==> config.mk <==
export PLATFORM = asap7
export DESIGN_NAME = input_conditioner
export DESIGN_NICKNAME = d
export VERILOG_FILES = /design/src/rtl/demoman_pkg.sv /design/src/rtl/input_conditioner_debouncer.sv /design/src/rtl/input_conditioner.sv
export SDC_FILE = /design/constraint.sdc
export NUM_CORES = 1
export LEC_CHECK = 0
export BUFFER_PORTS_ARGS = -buffer_cell BUFx2_ASAP7_75t_R
export CORE_ASPECT_RATIO = 0.7
export CORE_MARGIN = 1.5
export CORE_UTILIZATION = 55
export CORNER = BC
export DETAILED_ROUTE_END_ITERATION = 10
export PLACE_DENSITY = 0.75
export SYNTH_ARGS = -nofsm -noshare
export SYNTH_HDL_FRONTEND = slang
export SYNTH_HIERARCHICAL = 1
export SYNTH_MINIMUM_KEEP_SIZE = 0
export SYNTH_SLANG_ARGS = --single-unit
==> constraint.sdc <==
# times in ps, capacitances in fF
create_clock -name clk -period 360 [get_ports clk]
set_input_delay 72 -clock clk [delete_from_list [all_inputs] [get_ports clk]]
set_output_delay 72 -clock clk [all_outputs]
set_load 1 [all_outputs]
==> src/rtl/demoman_pkg.sv <==
// Shared constants for the demoman input path: button indices and frame timing.
package demoman_pkg;

  localparam int BTN_ATTACK = 1;
  localparam int BTN_RIGHT  = 2;
  localparam int BTN_LEFT   = 3;

  // First line of vertical blanking; its first appearance marks a new frame.
  localparam int TICK_LINE = 480;

  // 10 ms at the 25 MHz pixel clock.
  localparam int DEBOUNCE_CYCLES_DEFAULT = 250000;
  localparam int CNT_W_DEFAULT           = 18;

endpackage

==> src/rtl/input_conditioner_debouncer.sv <==
// One-button conditioner: 2-FF synchroniser, stability counter, debounced
// level and a one-cycle rise flag that is high in the first cycle of a press.
module debouncer #(
  parameter int DEBOUNCE_CYCLES = 4,
  parameter int CNT_W           = 18
) (
  input  logic clk,
  input  logic rst_n,
  input  logic key_n,
  output logic stable,
  output logic rise
);

  localparam logic [CNT_W-1:0] CNT_LAST = CNT_W'(DEBOUNCE_CYCLES - 1);

  logic             sync_1;
  logic             sync_2;
  logic [CNT_W-1:0] cnt;
  logic             pressed;

  assign pressed = ~sync_2;

  // Synchronise the raw pin, then accept a new level only after it has
  // differed from the current one for DEBOUNCE_CYCLES consecutive cycles.
  always_ff @(posedge clk) begin
    if (!rst_n) begin
      sync_1 <= 1'b1;
      sync_2 <= 1'b1;
      cnt    <= '0;
      stable <= 1'b0;
      rise   <= 1'b0;
    end else begin
      sync_1 <= key_n;
      sync_2 <= sync_1;
      rise   <= 1'b0;
      if (pressed != stable) begin
        if (cnt == CNT_LAST) begin
          stable <= pressed;
          cnt    <= '0;
          rise   <= pressed;
        end else begin
          cnt <= cnt + 1'b1;
        end
      end else begin
        cnt <= '0;
      end
    end
  end

endmodule

==> src/rtl/input_conditioner.sv <==
// Turns raw active-low keys into per-frame controls for player: debounced
// levels and latched press events, presented once per frame on frame_tick.
module input_conditioner
  import demoman_pkg::*;
#(
  parameter int N_BTN           = 4,
  parameter int DEBOUNCE_CYCLES = DEBOUNCE_CYCLES_DEFAULT,
  parameter int CNT_W           = CNT_W_DEFAULT,
  parameter int TICK_LINE       = demoman_pkg::TICK_LINE
) (
  input  logic             clk,
  input  logic             rst_n,
  input  logic [N_BTN-1:0] key_n,
  input  logic [9:0]       pixel_y,
  output logic             frame_tick,
  output logic [N_BTN-1:0] btn_level,
  output logic [N_BTN-1:0] btn_press,
  output logic             btn_any
);

  localparam logic [9:0] TICK_Y = 10'(TICK_LINE);

  logic [N_BTN-1:0] stable;
  logic [N_BTN-1:0] rise;
  logic [N_BTN-1:0] pending;
  logic [9:0]       prev_y;
  logic             tick_det;

  for (genvar i = 0; i < N_BTN; i++) begin : g_btn
    debouncer #(
      .DEBOUNCE_CYCLES(DEBOUNCE_CYCLES),
      .CNT_W          (CNT_W)
    ) u_deb (
      .clk   (clk),
      .rst_n (rst_n),
      .key_n (key_n[i]),
      .stable(stable[i]),
      .rise  (rise[i])
    );
  end

  // Only the first cycle on the tick line counts, so a held pixel_y fires once.
  assign tick_det = (pixel_y == TICK_Y) && (prev_y != TICK_Y);

  // Collect presses between ticks and publish a frame snapshot on each tick.
  // A rise landing on the tick cycle is reported now and not kept pending.
  always_ff @(posedge clk) begin
    if (!rst_n) begin
      prev_y     <= TICK_Y;
      pending    <= '0;
      frame_tick <= 1'b0;
      btn_level  <= '0;
      btn_press  <= '0;
      btn_any    <= 1'b0;
    end else begin
      prev_y <= pixel_y;
      if (tick_det) begin
        btn_press  <= pending | rise;
        pending    <= '0;
        btn_level  <= stable;
        btn_any    <= |stable;
        frame_tick <= 1'b1;
      end else begin
        btn_press  <= '0;
        pending    <= pending | rise;
        frame_tick <= 1'b0;
      end
    end
  end

endmodule
### Word level (Yosys, flattened, before mapping)

Cells that the tools add are included.

* register bits after elaboration: 112
* input port bits: 16
* output and inout port bits: 10
* logic and storage cells: 67

* add/sub/neg operators: 4
* equal/unequal tests: 10
* mux-type cells: 1
* bitwise operators: 10
* reduce and logical (&&, ||, !) cells: 16

Operators with widths (count)
* adder 18 x 1 -> 18 bit, second input constant: 4
* equality test 18 bit, second input constant: 4
* AND reduction 3 bit: 4
* OR reduction 3 bit: 4
* equality test 10 x 9 -> 1 bit, second input constant: 1
* != test 10 x 9 -> 1 bit, second input constant: 1
* AND reduction 2 bit: 5
* NOT 1 bit: 9
* != test 1 bit: 4
* OR 4 bit: 1
* OR reduction 4 bit: 1
* OR reduction 2 bit: 1
* logical AND 1 bit: 1
* two-way mux 1 bit: 1

### Longest topological paths before layout

Gate-level depths: netlist of run 1.

* depth in word-level cells: 4
* gate-level depth with buffers: 5
* depth with buffers taken out: 5

### By module

Netlist of run 1, hierarchy kept.

By module, submodules not included
* debouncer: times used 4, cells each 108, area each 15.542 um2
* input_conditioner: times used 1, cells each 98, area each 13.414 um2

### Worst setup path after synthesis of run 1

No wires, ideal clock.

* path type: input to register
* start point: input port pixel_y[1]
* end point: register btn_press[0]
* setup time: 15.2 ps
* data arrival time: 177.6 ps
* data required time: 344.8 ps
* path slack: 167.1 ps
* cell stages on the path: 4
* path through: OR4x1 > OR3x2 > NOR3x2 > AND3x2

* longest elaborated chain between the ends: 3

RTL lines
* from (decl): RTL line input_conditioner.sv:14 `input logic [9:0] pixel_y,`
* equality test 10 x 9 -> 1 bit: RTL line input_conditioner.sv:43 `assign tick_det = (pixel_y == TICK_Y) && (prev_y != TICK_Y);`
* logical AND 1 bit: RTL line input_conditioner.sv:43
* AND reduction 2 bit (no line)
* to (signal assigned): RTL line input_conditioner.sv:58 `btn_press <= pending | rise;`
* to (decl): RTL line input_conditioner.sv:17 `output logic [N_BTN-1:0] btn_press,`

Every way passes these cells.
A chain may end at the register's enable or synchronous reset.

### Final worst setup path of run 1

* start point: register g_btn[1].u_deb.cnt[0]
* end point: register g_btn[1].u_deb.cnt[16]

* longest elaborated chain between the ends: 2
* elaborated cells on any way between the ends: 3

RTL lines
* from (decl): RTL line input_conditioner_debouncer.sv:18 `logic [CNT_W-1:0] cnt;`
* from (signal assigned): RTL line input_conditioner_debouncer.sv:42 `cnt <= cnt + 1'b1;`
* parallel branches: the longest is 2 deep, another holds adder 18 x 1 -> 18 bit

Several ways; the timed one is not identified.

==> run_results.csv, run 1 <==
group,metric,value,unit
outcome,status,"finished clean",
cts,cts_max_path_buffers,2,
power_and_ir_drop,total_power,0.837,mW
timing,finalMaxSlewViolations,0,
timing,min_period,212,ps
layout,final-instance-count-excl-fill,627,
synth,synth_warnings,36,
synth,ys_seq_area_share,43.2,%
cts,cts_buffers,9,
setup_path,reg2reg_setup_slack,148,ps
global_route,grt_pass1_wl,1860,µm
cts,cts.sinks,112,
cts,h-tree-depth,3,
synth,syn_inst,530,
global_route,grt_util_all_layers,6.30,%
setup_path,worstSetupPathType,"flip-flop to flip-flop",
setup_path,rr_startpoint,"g_btn[1].u_deb/cnt[0]",
floorplanning,die_area,218,µm²
setup_path,critPathMaxStageDelay,59,ps
setup_path,crit_path_start,"g_btn[1].u_deb/cnt[0]",
routing,first_pass_iters,4,
routing,via_per_inst,7.19,
layout,fin_util,61.2,%
synth,syn-mean-instance-area,0.143,µm²
power_and_ir_drop,irDropWorstVdd,3430,µV
placed_design,placed_cell_area,78.1,µm²
floorplanning,core_area,132,µm²
floorplanning,start_util,57.2,%
global_route,grt_pass1_vias,4173,
setup_path,critPathMaxFanout,13,
cts,clkSlewWorstSetupHoldPaths,25,ps
cts,cts_tree,"done",
global_route,grt_overflow,0,
global_route,grt_max_degree,35,
power_and_ir_drop,power_density,10400,nW/µm²
cts,clock_latency,51,ps
setup_path,reg2reg_to,"g_btn[1].u_deb/cnt[16]",
synth,yosysTopAreaCell,"DFFHQNx1",
timing,finalCritPeriodShare,59.0,%
placed_design,placedCellCount,611,
setup_path,crit_path_end_kind,"flip-flop",
timing,hold_viol_final,0,
timing,fin_skew,4.88,ps
floorplanning,fp.dieH,12.8,µm
timing,rsz0062_at_grt,"no",
setup_path,cp.arrival,250,ps
setup_path,worst-r2r-cell-count,4,
synth,synth_top_area_share,43.2,%
cts,cts_root_buf,"BUFx4",
layout,final_common_cell,"DFFHQNx1",
layout,stdcell_area,80.9,µm²
synth,syn_nets,546,
setup_path,startpoint_type,"flip-flop",
routing,drc,0,
layout,area.growth.synth_to_final,7.00,%
placed_design,routabilityCongestion,0.525,
floorplanning,num_rows,35,
synth,synth_area,75.6,µm²
setup_path,worstPathCellList,"OR4x1 > OR5x1 > OR3x1 > AOI21x1",
timing,timing.setup.tns,0,ps
cts,holdBufCountCts,0,
hold_path,hold_class,"primary input to flip-flop",
routing,drt_iter0_drc,145,
cts,cts_resized,0,
routing,ant_nets,0,
setup_path,crit_end,"g_btn[1].u_deb/cnt[16]",
floorplanning,ioPinCount,26,
synth,synth_seq_cells,112,
layout,final_cell_mix,"DFFHQNx1 (112), INVx1 (58), OR3x1 (49), NOR2x1 (42), NAND2x1 (38)",
setup_path,cpMaxStageDelayCell,"OR4x1",
timing,slew_headroom,65.8,%
layout,n_antenna_cell,0,
layout,final_nets,568,
routing,vias,4511,
layout,fill_cells,674,
layout,layout-drive-gt1-share,22.4,%
routing,routed_wl,1080,µm
power_and_ir_drop,p_leak,45.8,nW
timing,tightestPinTransition,110,ps
placed_design,dp_hpwl,768,µm
timing,finalSetupViolations,0,
synth,synth.distinct_cells,33,
floorplanning,dieWidth,17.0,µm
flow_run,cap_violations,0,
cts,cts_setup_buffers,0,
synth,synth_area_leaders,"DFFHQNx1 (43%), XNOR2x2 (6.8%), OR3x1 (5.7%)",
placed_design,io_buffer_count,25,
setup_path,worstPathRequired,397,ps
routing,wl_per_cell,1.72,µm
timing,fmax,4.71,GHz
-- synthesized netlist by cell type (all sizes together) --
cell type / number
DFFHQN: 112
INV: 58
NOR2: 54
OR3: 50
NAND2: 38
XNOR2: 32
OR4: 28
OAI21: 21
AND3: 20
AND4: 17
BUF: 15
AOI21: 12
AND5: 9
NOR3: 9
AOI211: 8
OR5: 8
AND2: 7
AO21: 4
AO31: 4
NAND3: 4
OA211: 4
OA21: 4
OA31: 4
OR2: 4
XOR2: 4
-- report_power, final --
part	total, mW	switching (mW)	leakage [nW]	internal [mW]
clock network	0.342	0.161	2.30	0.181
logic	0.0238	0.0146	25.4	0.00915
registers	0.471	0.00283	18.1	0.468
-- critical path: cells and delay by family, from the launching register on --
family | cells | cell delay [ps]
DFF | 1 | 52
AOI/OAI and AO/OA | 1 | 9
and+or+nand+nor | 3 | 136
-- cell families (layout without fill, tap and decap cells) --
family	after synthesis	count (layout)	share of synthesized area (%)
compound gates	61	61	11.0
xor+xnor	36	36	7.64
buf+inv	73	100	5.27
flops	112	112	43.2
simple gates	248	248	32.9
-- flip-flops by register name, indices dropped and copies added (netlist names) --
register            flops
g_btn.u_deb/stable      4
g_btn.u_deb/sync_1      4
g_btn.u_deb/rise        4
pending                 4
g_btn.u_deb/cnt        72
btn_press               4
prev_y                 10
btn_level               4
btn_any                 1
frame_tick              1
g_btn.u_deb/sync_2      4
-- worst min path at each step --
stage                          start  slack (ps)                    end  depth (start not counted)
2_1_floorplan  g_btn[0].u_deb/sync_1          30  g_btn[0].u_deb/sync_2                          1
5_1_grt                     key_n[1]          27  g_btn[1].u_deb/sync_1                          3
3_3_place_gp   g_btn[3].u_deb/sync_1          31  g_btn[3].u_deb/sync_2                          1
3_5_place_dp   g_btn[0].u_deb/sync_1          31  g_btn[0].u_deb/sync_2                          1
4_1_cts                     key_n[0]          28  g_btn[0].u_deb/sync_1                          3
6_report                    key_n[1]          28  g_btn[1].u_deb/sync_1                          3
-- routing by layer --
| layer | GRT usage (%) | vias to the layer above | wire length [µm] |
|---|---|---|---|
| M7 | 0 | - | 0 |
| M6 | 0 | 0 | 0 |
| M5 | 1.32 | 0 | 16 |
| M4 | 2.27 | 19 | 88 |
| M3 | 11.5 | 188 | 490 |
| M2 | 15.8 | 2436 | 481 |
| M1 | - | 1868 | - |
-- final cells by class --
cell class / count / area [µm²] / share of cell area [%]
Multi-Input combinational cell: 345 / 38.9 / 48.2
Sequential cell: 112 / 32.7 / 40.4
Inverter: 58 / 2.54 / 3.14
Clock buffer: 14 / 2.33 / 2.88
Tap cell: 70 / 2.04 / 2.52
Timing Repair Buffer: 26 / 1.91 / 2.36
Clock inverter: 2 / 0.452 / 0.559
-- metrics by stage --
| step | hold slack, ps | worst slack, ps |
|---|---|---|
| after floorplan | 30.4 | 167 |
| after global placement | 30.7 | 125 |
| after detailed placement | 30.9 | 124 |
| after CTS | 28.1 | 149 |
| after global routing | 26.9 | 144 |
| final | 28.5 | 148 |
No activity file was read; power rests on OpenSTA's default activity.
==> inputs of run 2 (changes only) <==
Settings changed: PLACE_DENSITY 0.75 to 0.77.
Clock period 360 ps to 180 ps, I/O delays scaled along.
==> run 2 against run 1 <==
Compared with the run above:
- count of clock-buffer cells in the layout decreased by 3
- via count increased by 8.2%
- sequential cell count unchanged
- global-route usage increased by 0.43 points
- sequential share of layout area decreased by 2.8 points
- worst hold slack got worse by 25 ps
- die area unchanged
- fmax increased by 21%
- total power increased by 91%
- combinational power increased to 2.7 times the previous value
- critical path type unchanged
==> run_results.csv, run 2 (synthesis gave the netlist of run 1 again) <==
group,metric,value,unit
outcome,status,"finished clean",
power_and_ir_drop,seq_power_share,59.0,%
cts,cts_root_buf,"BUFx4",
setup_path,worstPathRequired,222,ps
floorplanning,fp.dieH,12.8,µm
timing,rsz0062_at_grt,"no",
placed_design,placed_cell_area,83.0,µm²
global_route,grt_pass1_wl,1990,µm
routing,first_pass_iters,4,
routing,wl_m2,503,µm
cts,cts_tree,"done",
flow_run,cap_violations,0,
power_and_ir_drop,p_leak,55.3,nW
cts,cts.sinks,112,
power_and_ir_drop,power_density,18300,nW/µm²
layout,final_nets,638,
routing,vias,4882,
layout,final_common_cell,"DFFHQNx1",
power_and_ir_drop,p_sw_share,23.4,%
global_route,grt_max_degree,20,
setup_path,worstPathCellList,"OR4x1 > BUFx3 > OR4x1 > XNOR2x2 > NOR2x2",
setup_path,worstSetupPathType,"flip-flop to flip-flop",
global_route,grt_overflow,0,
routing,wl_m3,566,µm
hold_path,hold_class,"primary input to flip-flop",
cts,clkSlewWorstSetupHoldPaths,25,ps
placed_design,placedCellCount,662,
placed_design,io_buffer_count,25,
cts,cts_max_path_buffers,2,
timing,min_period,175,ps
setup_path,crit_path_end_kind,"flip-flop",
placed_design,routabilityCongestion,0.554,
setup_path,reg2reg_to,"g_btn[0].u_deb/cnt[9]",
routing,routed_wl,1190,µm
hold_path,min-delay-start,"key_n[1]",
power_and_ir_drop,power_frac_comb,4.0,%
routing,wl_per_cell,1.70,µm
timing,finalSetupViolations,0,
floorplanning,dieWidth,17.0,µm
cts,cts_buffers,9,
placed_design,place_ws,-3.06,ps
timing,fin_skew,5.01,ps
layout,final-instance-count-excl-fill,697,
layout,layout-drive-gt1-share,31.3,%
timing,timing.setup.tns,0,ps
floorplanning,die_area,218,µm²
timing,tightestPinTransition,60.7,ps
layout,stdcell_area,87.0,µm²
setup_path,critPathTopFamily,"simple AND/OR/NAND/NOR gates",
power_and_ir_drop,p_sw,0.374,mW
placed_design,dp_hpwl,872,µm
floorplanning,ioPinCount,26,
layout,top_regs,"g_btn.u_deb/cnt (72), prev_y (10)",
timing,slew_headroom,81.0,%
timing,layout_setup_ws,4.94,ps
timing,fmax,5.71,GHz
floorplanning,num_rows,35,
layout,top_register,"g_btn.u_deb/cnt",
cts,clock_latency,52,ps
setup_path,cpMaxStageDelayCell,"DFFHQNx1",
setup_path,crit_top_cell,"OR4x1",
setup_path,cp.arrival,217,ps
setup_path,critPathMaxStageDelay,49,ps
routing,drc,0,
setup_path,startpoint_type,"flip-flop",
global_route,grt_util_all_layers,6.73,%
setup_path,rr_startpoint,"g_btn[0].u_deb/cnt[1]",
global_route,grt_pass1_vias,4526,
timing,finalMaxSlewViolations,0,
hold_path,worstHoldEndpoint,"g_btn[1].u_deb/sync_1",
layout,area.growth.synth_to_final,15.1,%
hold_path,min_path_cells,4,
floorplanning,start_util,57.2,%
floorplanning,core_area,132,µm²
routing,ant_nets,0,
setup_path,path_buf_inv,1,
power_and_ir_drop,irDropWorstVdd,7230,µV
cts,h-tree-depth,3,
layout,n_antenna_cell,0,
setup_path,worst-r2r-cell-count,5,
power_and_ir_drop,total_power,1.60,mW
timing,finalCritPeriodShare,97.3,%
routing,via_per_inst,7.00,
setup_path,reg2reg_setup_slack,5,ps
timing,hold_viol_final,0,
power_and_ir_drop,clock_power_share,37.0,%
power_and_ir_drop,p_int,1.22,mW
routing,wl_m4,83,µm
setup_path,critPathMaxFanout,10,
layout,largest_register_ffs,72,
routing,drt_iter0_drc,93,
layout,final_cell_mix,"DFFHQNx1 (111), INVx1 (58), OR3x1 (49), BUFx3 (49), NOR2x1 (42)",
run 2: cell types whose count changed in the layout (fill, tap and decap cells not counted), moves of 2 or more:
cell	change
BUFx3	+48
BUFx6f	+8
BUFx2	+13
INVx3	+2
run 2: routing by layer:
metal  part of all wire [%]  GRT usage, %
M2                       42          16.3
M3                       48          12.9
M4                      7.0          1.98
M5                      2.7          1.67
M6                        0             0
M7                        0             0
run 2: through the flow:
| stage | hold slack, ps | util (%) |
|---|---|---|
| after CTS | 2.59 | 65.6 |
| after global placement | 30.9 | 62.8 |
| after floorplan | 30.4 | - |
| after detailed placement | 30.8 | 62.8 |
| final | 3.75 | 65.8 |
| after global routing | 1.57 | 65.8 |
run 2: what timing repair did:
| item | in CTS | in global routing |
|---|---|---|
| setup buffers | 2 | 3 |
| pin swaps | 1 | 4 |
| gates resized for setup | 0 | 2 |
| endpoints found under the hold margin | 14 | 0 |
| hold buffers | 14 | 0 |
| setup endpoints to repair | 4 | 6 |
run 2: worst max path at each step:
stage	from	endpoint	slack, ps	cells after the start
after floorplan	g_btn[0].u_deb/cnt[7]	g_btn[0].u_deb/cnt[16]	4	4
after global placement	g_btn[3].u_deb/cnt[1]	g_btn[3].u_deb/cnt[14]	0.4	5
after detailed placement	g_btn[3].u_deb/cnt[1]	g_btn[3].u_deb/cnt[14]	-3	5
after CTS	g_btn[1].u_deb/cnt[7]	g_btn[1].u_deb/cnt[16]	0.8	4
after global routing	g_btn[2].u_deb/cnt[7]	g_btn[2].u_deb/cnt[17]	0.4	4
final	g_btn[0].u_deb/cnt[1]	g_btn[0].u_deb/cnt[9]	5	5
run 2: area by class of cell:
class,instances,area [µm²]
sequential,112,32.7
clock buffer,11,1.59
clock inverter,5,0.933
timing repair buffer,96,8.30
fill,603,45.2
inverter,58,2.54
tap,70,2.04
multi-input combinational,345,38.9
run 2: power groups by stage:
stage	Clock, mW	Combinational, mW	Sequential [mW]
3_3_place_gp	0	0.0556	0.979
5_1_grt	0.619	0.0663	0.942
6_report	0.591	0.0636	0.941
3_5_place_dp	0	0.0563	0.979
4_1_cts	0.596	0.0631	0.941
2_1_floorplan	0	0.0406	0.980
run 2: worst register-to-register path, stage delays in order (launching register included):
cell,delay [ps]
DFFHQNx1,49
OR4x1,35
BUFx3,24
OR4x1,30
XNOR2x2,21
NOR2x2,7
==> inputs of run 3 (changes only) <==
Settings changed: CAP_MARGIN set to 10, CELL_PAD_IN_SITES_DETAIL_PLACEMENT set to 1, CELL_PAD_IN_SITES_GLOBAL_PLACEMENT set to 2, CORE_UTILIZATION 55 to 38, PLACE_DENSITY 0.77 to not set, PLACE_DENSITY_LB_ADDON set to 0.1.
==> run 3 against run 2 <==
Compared with the run above:
- worst setup slack better by 0.33 ps
- cell count is 3.4% higher
- critical path depth is 1 lower
- die area is 35% higher
- routed wire length is 12% higher
- sequential share of layout area is 0.48 points lower
- total power is 6.1% higher
- combinational power is 2% higher
==> run_results.csv, run 3 (synthesis gave the netlist of run 1 again) <==
group,metric,value,unit
layout,top_regs,"g_btn.u_deb/cnt (72), prev_y (10)",
timing,min_period,175,ps
outcome,status,"finished clean",
floorplanning,core_area,195,µm²
layout,final_cell_mix,"DFFHQNx1 (112), INVx1 (58), BUFx3 (57), OR3x1 (49), NOR2x1 (42)",
setup_path,reg2reg_setup_slack,5,ps
setup_path,worstPathRequired,221,ps
floorplanning,num_rows,43,
routing,wl_m3,586,µm
flow_run,cap_violations,0,
floorplanning,fp.dieH,14.8,µm
setup_path,reg2reg_to,"g_btn[2].u_deb/cnt[16]",
timing,layout_setup_ws,5.27,ps
setup_path,startpoint_type,"flip-flop",
timing,slew_headroom,85.7,%
timing,finalCritPeriodShare,97.1,%
placed_design,placedCellCount,688,
timing,finalSetupViolations,0,
layout,multiInputGateArea,38.9,µm²
floorplanning,die_area,294,µm²
layout,fin_util,45.2,%
layout,largest_register_ffs,72,
global_route,grt_pass1_wl,2200,µm
routing,vias,4818,
cts,cts_tree,"done",
timing,tightestPinTransition,45.7,ps
cts,cts_max_path_buffers,2,
cts,cts_root_buf,"BUFx4",
placed_design,routabilityCongestion,0.522,
placed_design,place_ws,4.74,ps
global_route,grt_max_degree,19,
routing,via_per_inst,6.68,
hold_path,hold_class,"primary input to flip-flop",
timing,hold_viol_final,0,
power_and_ir_drop,total_power,1.69,mW
timing,fmax,5.72,GHz
setup_path,rr_startpoint,"g_btn[2].u_deb/cnt[8]",
setup_path,crit_path_end_kind,"flip-flop",
timing,finalMaxSlewViolations,0,
hold_path,worstHoldEndpoint,"g_btn[2].u_deb/sync_1",
layout,final_nets,646,
setup_path,critPathMaxFanout,5,
power_and_ir_drop,irDropWorstVdd,7190,µV
layout,layout-drive-gt1-share,32.0,%
setup_path,worst-r2r-cell-count,4,
setup_path,cp.arrival,215,ps
routing,first_pass_iters,3,
power_and_ir_drop,power_density,19200,nW/µm²
routing,wl_per_cell,1.84,µm
routing,drc,0,
cts,clock_latency,52,ps
layout,area.growth.synth_to_final,16.6,%
setup_path,crit_path_start,"g_btn[2].u_deb/cnt[8]",
cts,cts_buffers,9,
routing,top_layer,"M5",
floorplanning,ioPinCount,26,
setup_path,worstSetupPathType,"flip-flop to flip-flop",
placed_design,io_buffer_count,25,
cts,clkSlewWorstSetupHoldPaths,25,ps
layout,final_common_cell,"DFFHQNx1",
routing,drt_iter0_drc,137,
layout,fill_cells,1181,
layout,n_antenna_cell,0,
hold_path,min_path_cells,4,
timing,rsz0062_at_grt,"no",
routing,wl_m4,69,µm
layout,seq_area,32.7,µm²
layout,final-instance-count-excl-fill,721,
floorplanning,start_util,38.8,%
floorplanning,dieWidth,19.9,µm
routing,routed_wl,1330,µm
placed_design,dp_hpwl,1010,µm
global_route,grt_util_all_layers,5.78,%
global_route,grt_pass1_vias,4693,
hold_path,min-delay-start,"key_n[2]",
routing,ant_nets,0,
power_and_ir_drop,p_leak,56.6,nW
layout,top_register,"g_btn.u_deb/cnt",
timing,timing.setup.tns,0,ps
routing,wl_m2,656,µm
global_route,grt_overflow,0,
timing,fin_skew,4.67,ps
cts,cts.sinks,112,
cts,h-tree-depth,3,
==> run 3: timing repair <==
| item | in CTS | in global routing |
|---|---|---|
| hold endpoints to repair | 14 | 1 |
| hold buffers | 14 | 1 |
| gates resized for setup | 0 | 0 |
| setup buffers | 0 | 2 |
| endpoints found under the setup margin | 0 | 2 |
==> run 3: area by class of cell <==
class                   count  area share [%]
multi-input cells         345            44.2
clock buffers              13            2.56
inverters                  58            2.88
flip-flops and latches    112            37.1
well taps                  86            2.85
repair buffers            104            10.1
clock inverters             3           0.314
==> run 3: worst max-delay path by stage <==
stage	to	slack, ps	cells past startpoint
5_1_grt	g_btn[1].u_deb/cnt[15]	0.02	5
3_3_place_gp	btn_press[3]	6	5
4_1_cts	g_btn[0].u_deb/cnt[16]	3	4
6_report	g_btn[2].u_deb/cnt[16]	5	4
2_1_floorplan	g_btn[0].u_deb/cnt[16]	4	4
3_5_place_dp	btn_press[3]	5	5
==> run 3: per-stage QoR <==
step	instance area, µm²	hold slack [ps]
after detailed placement	84.3	30.9
after global placement	84.3	30.6
after floorplan	75.6	30.4
after CTS	87.9	1.01
after global routing	88.1	0.484
final	88.1	3.09
==> run 3: critical path: stages (launching register included) <==
cell      delay [ps]
DFFHQNx1          49
OR4x1             33
OR5x1             46
OR3x1             26
AOI21x1            9
==> run 3: report_power, final <==
part | internal [mW] | total, mW | switching (mW) | leakage, nW
logic | 0.0302 | 0.0647 | 0.0345 | 36.2
registers | 0.937 | 0.941 | 0.00465 | 18.1
clock network | 0.355 | 0.687 | 0.332 | 2.27
total | 1.32 | 1.69 | 0.371 | 56.6
==> run 3: routing by layer <==
metal | GRT usage [%] | vias up
M7 | 0 | -
M6 | 0 | 0
M5 | 1.05 | 0
M4 | 2.31 | 17
M3 | 10.3 | 114
M2 | 14.6 | 2663
M1 | - | 2024
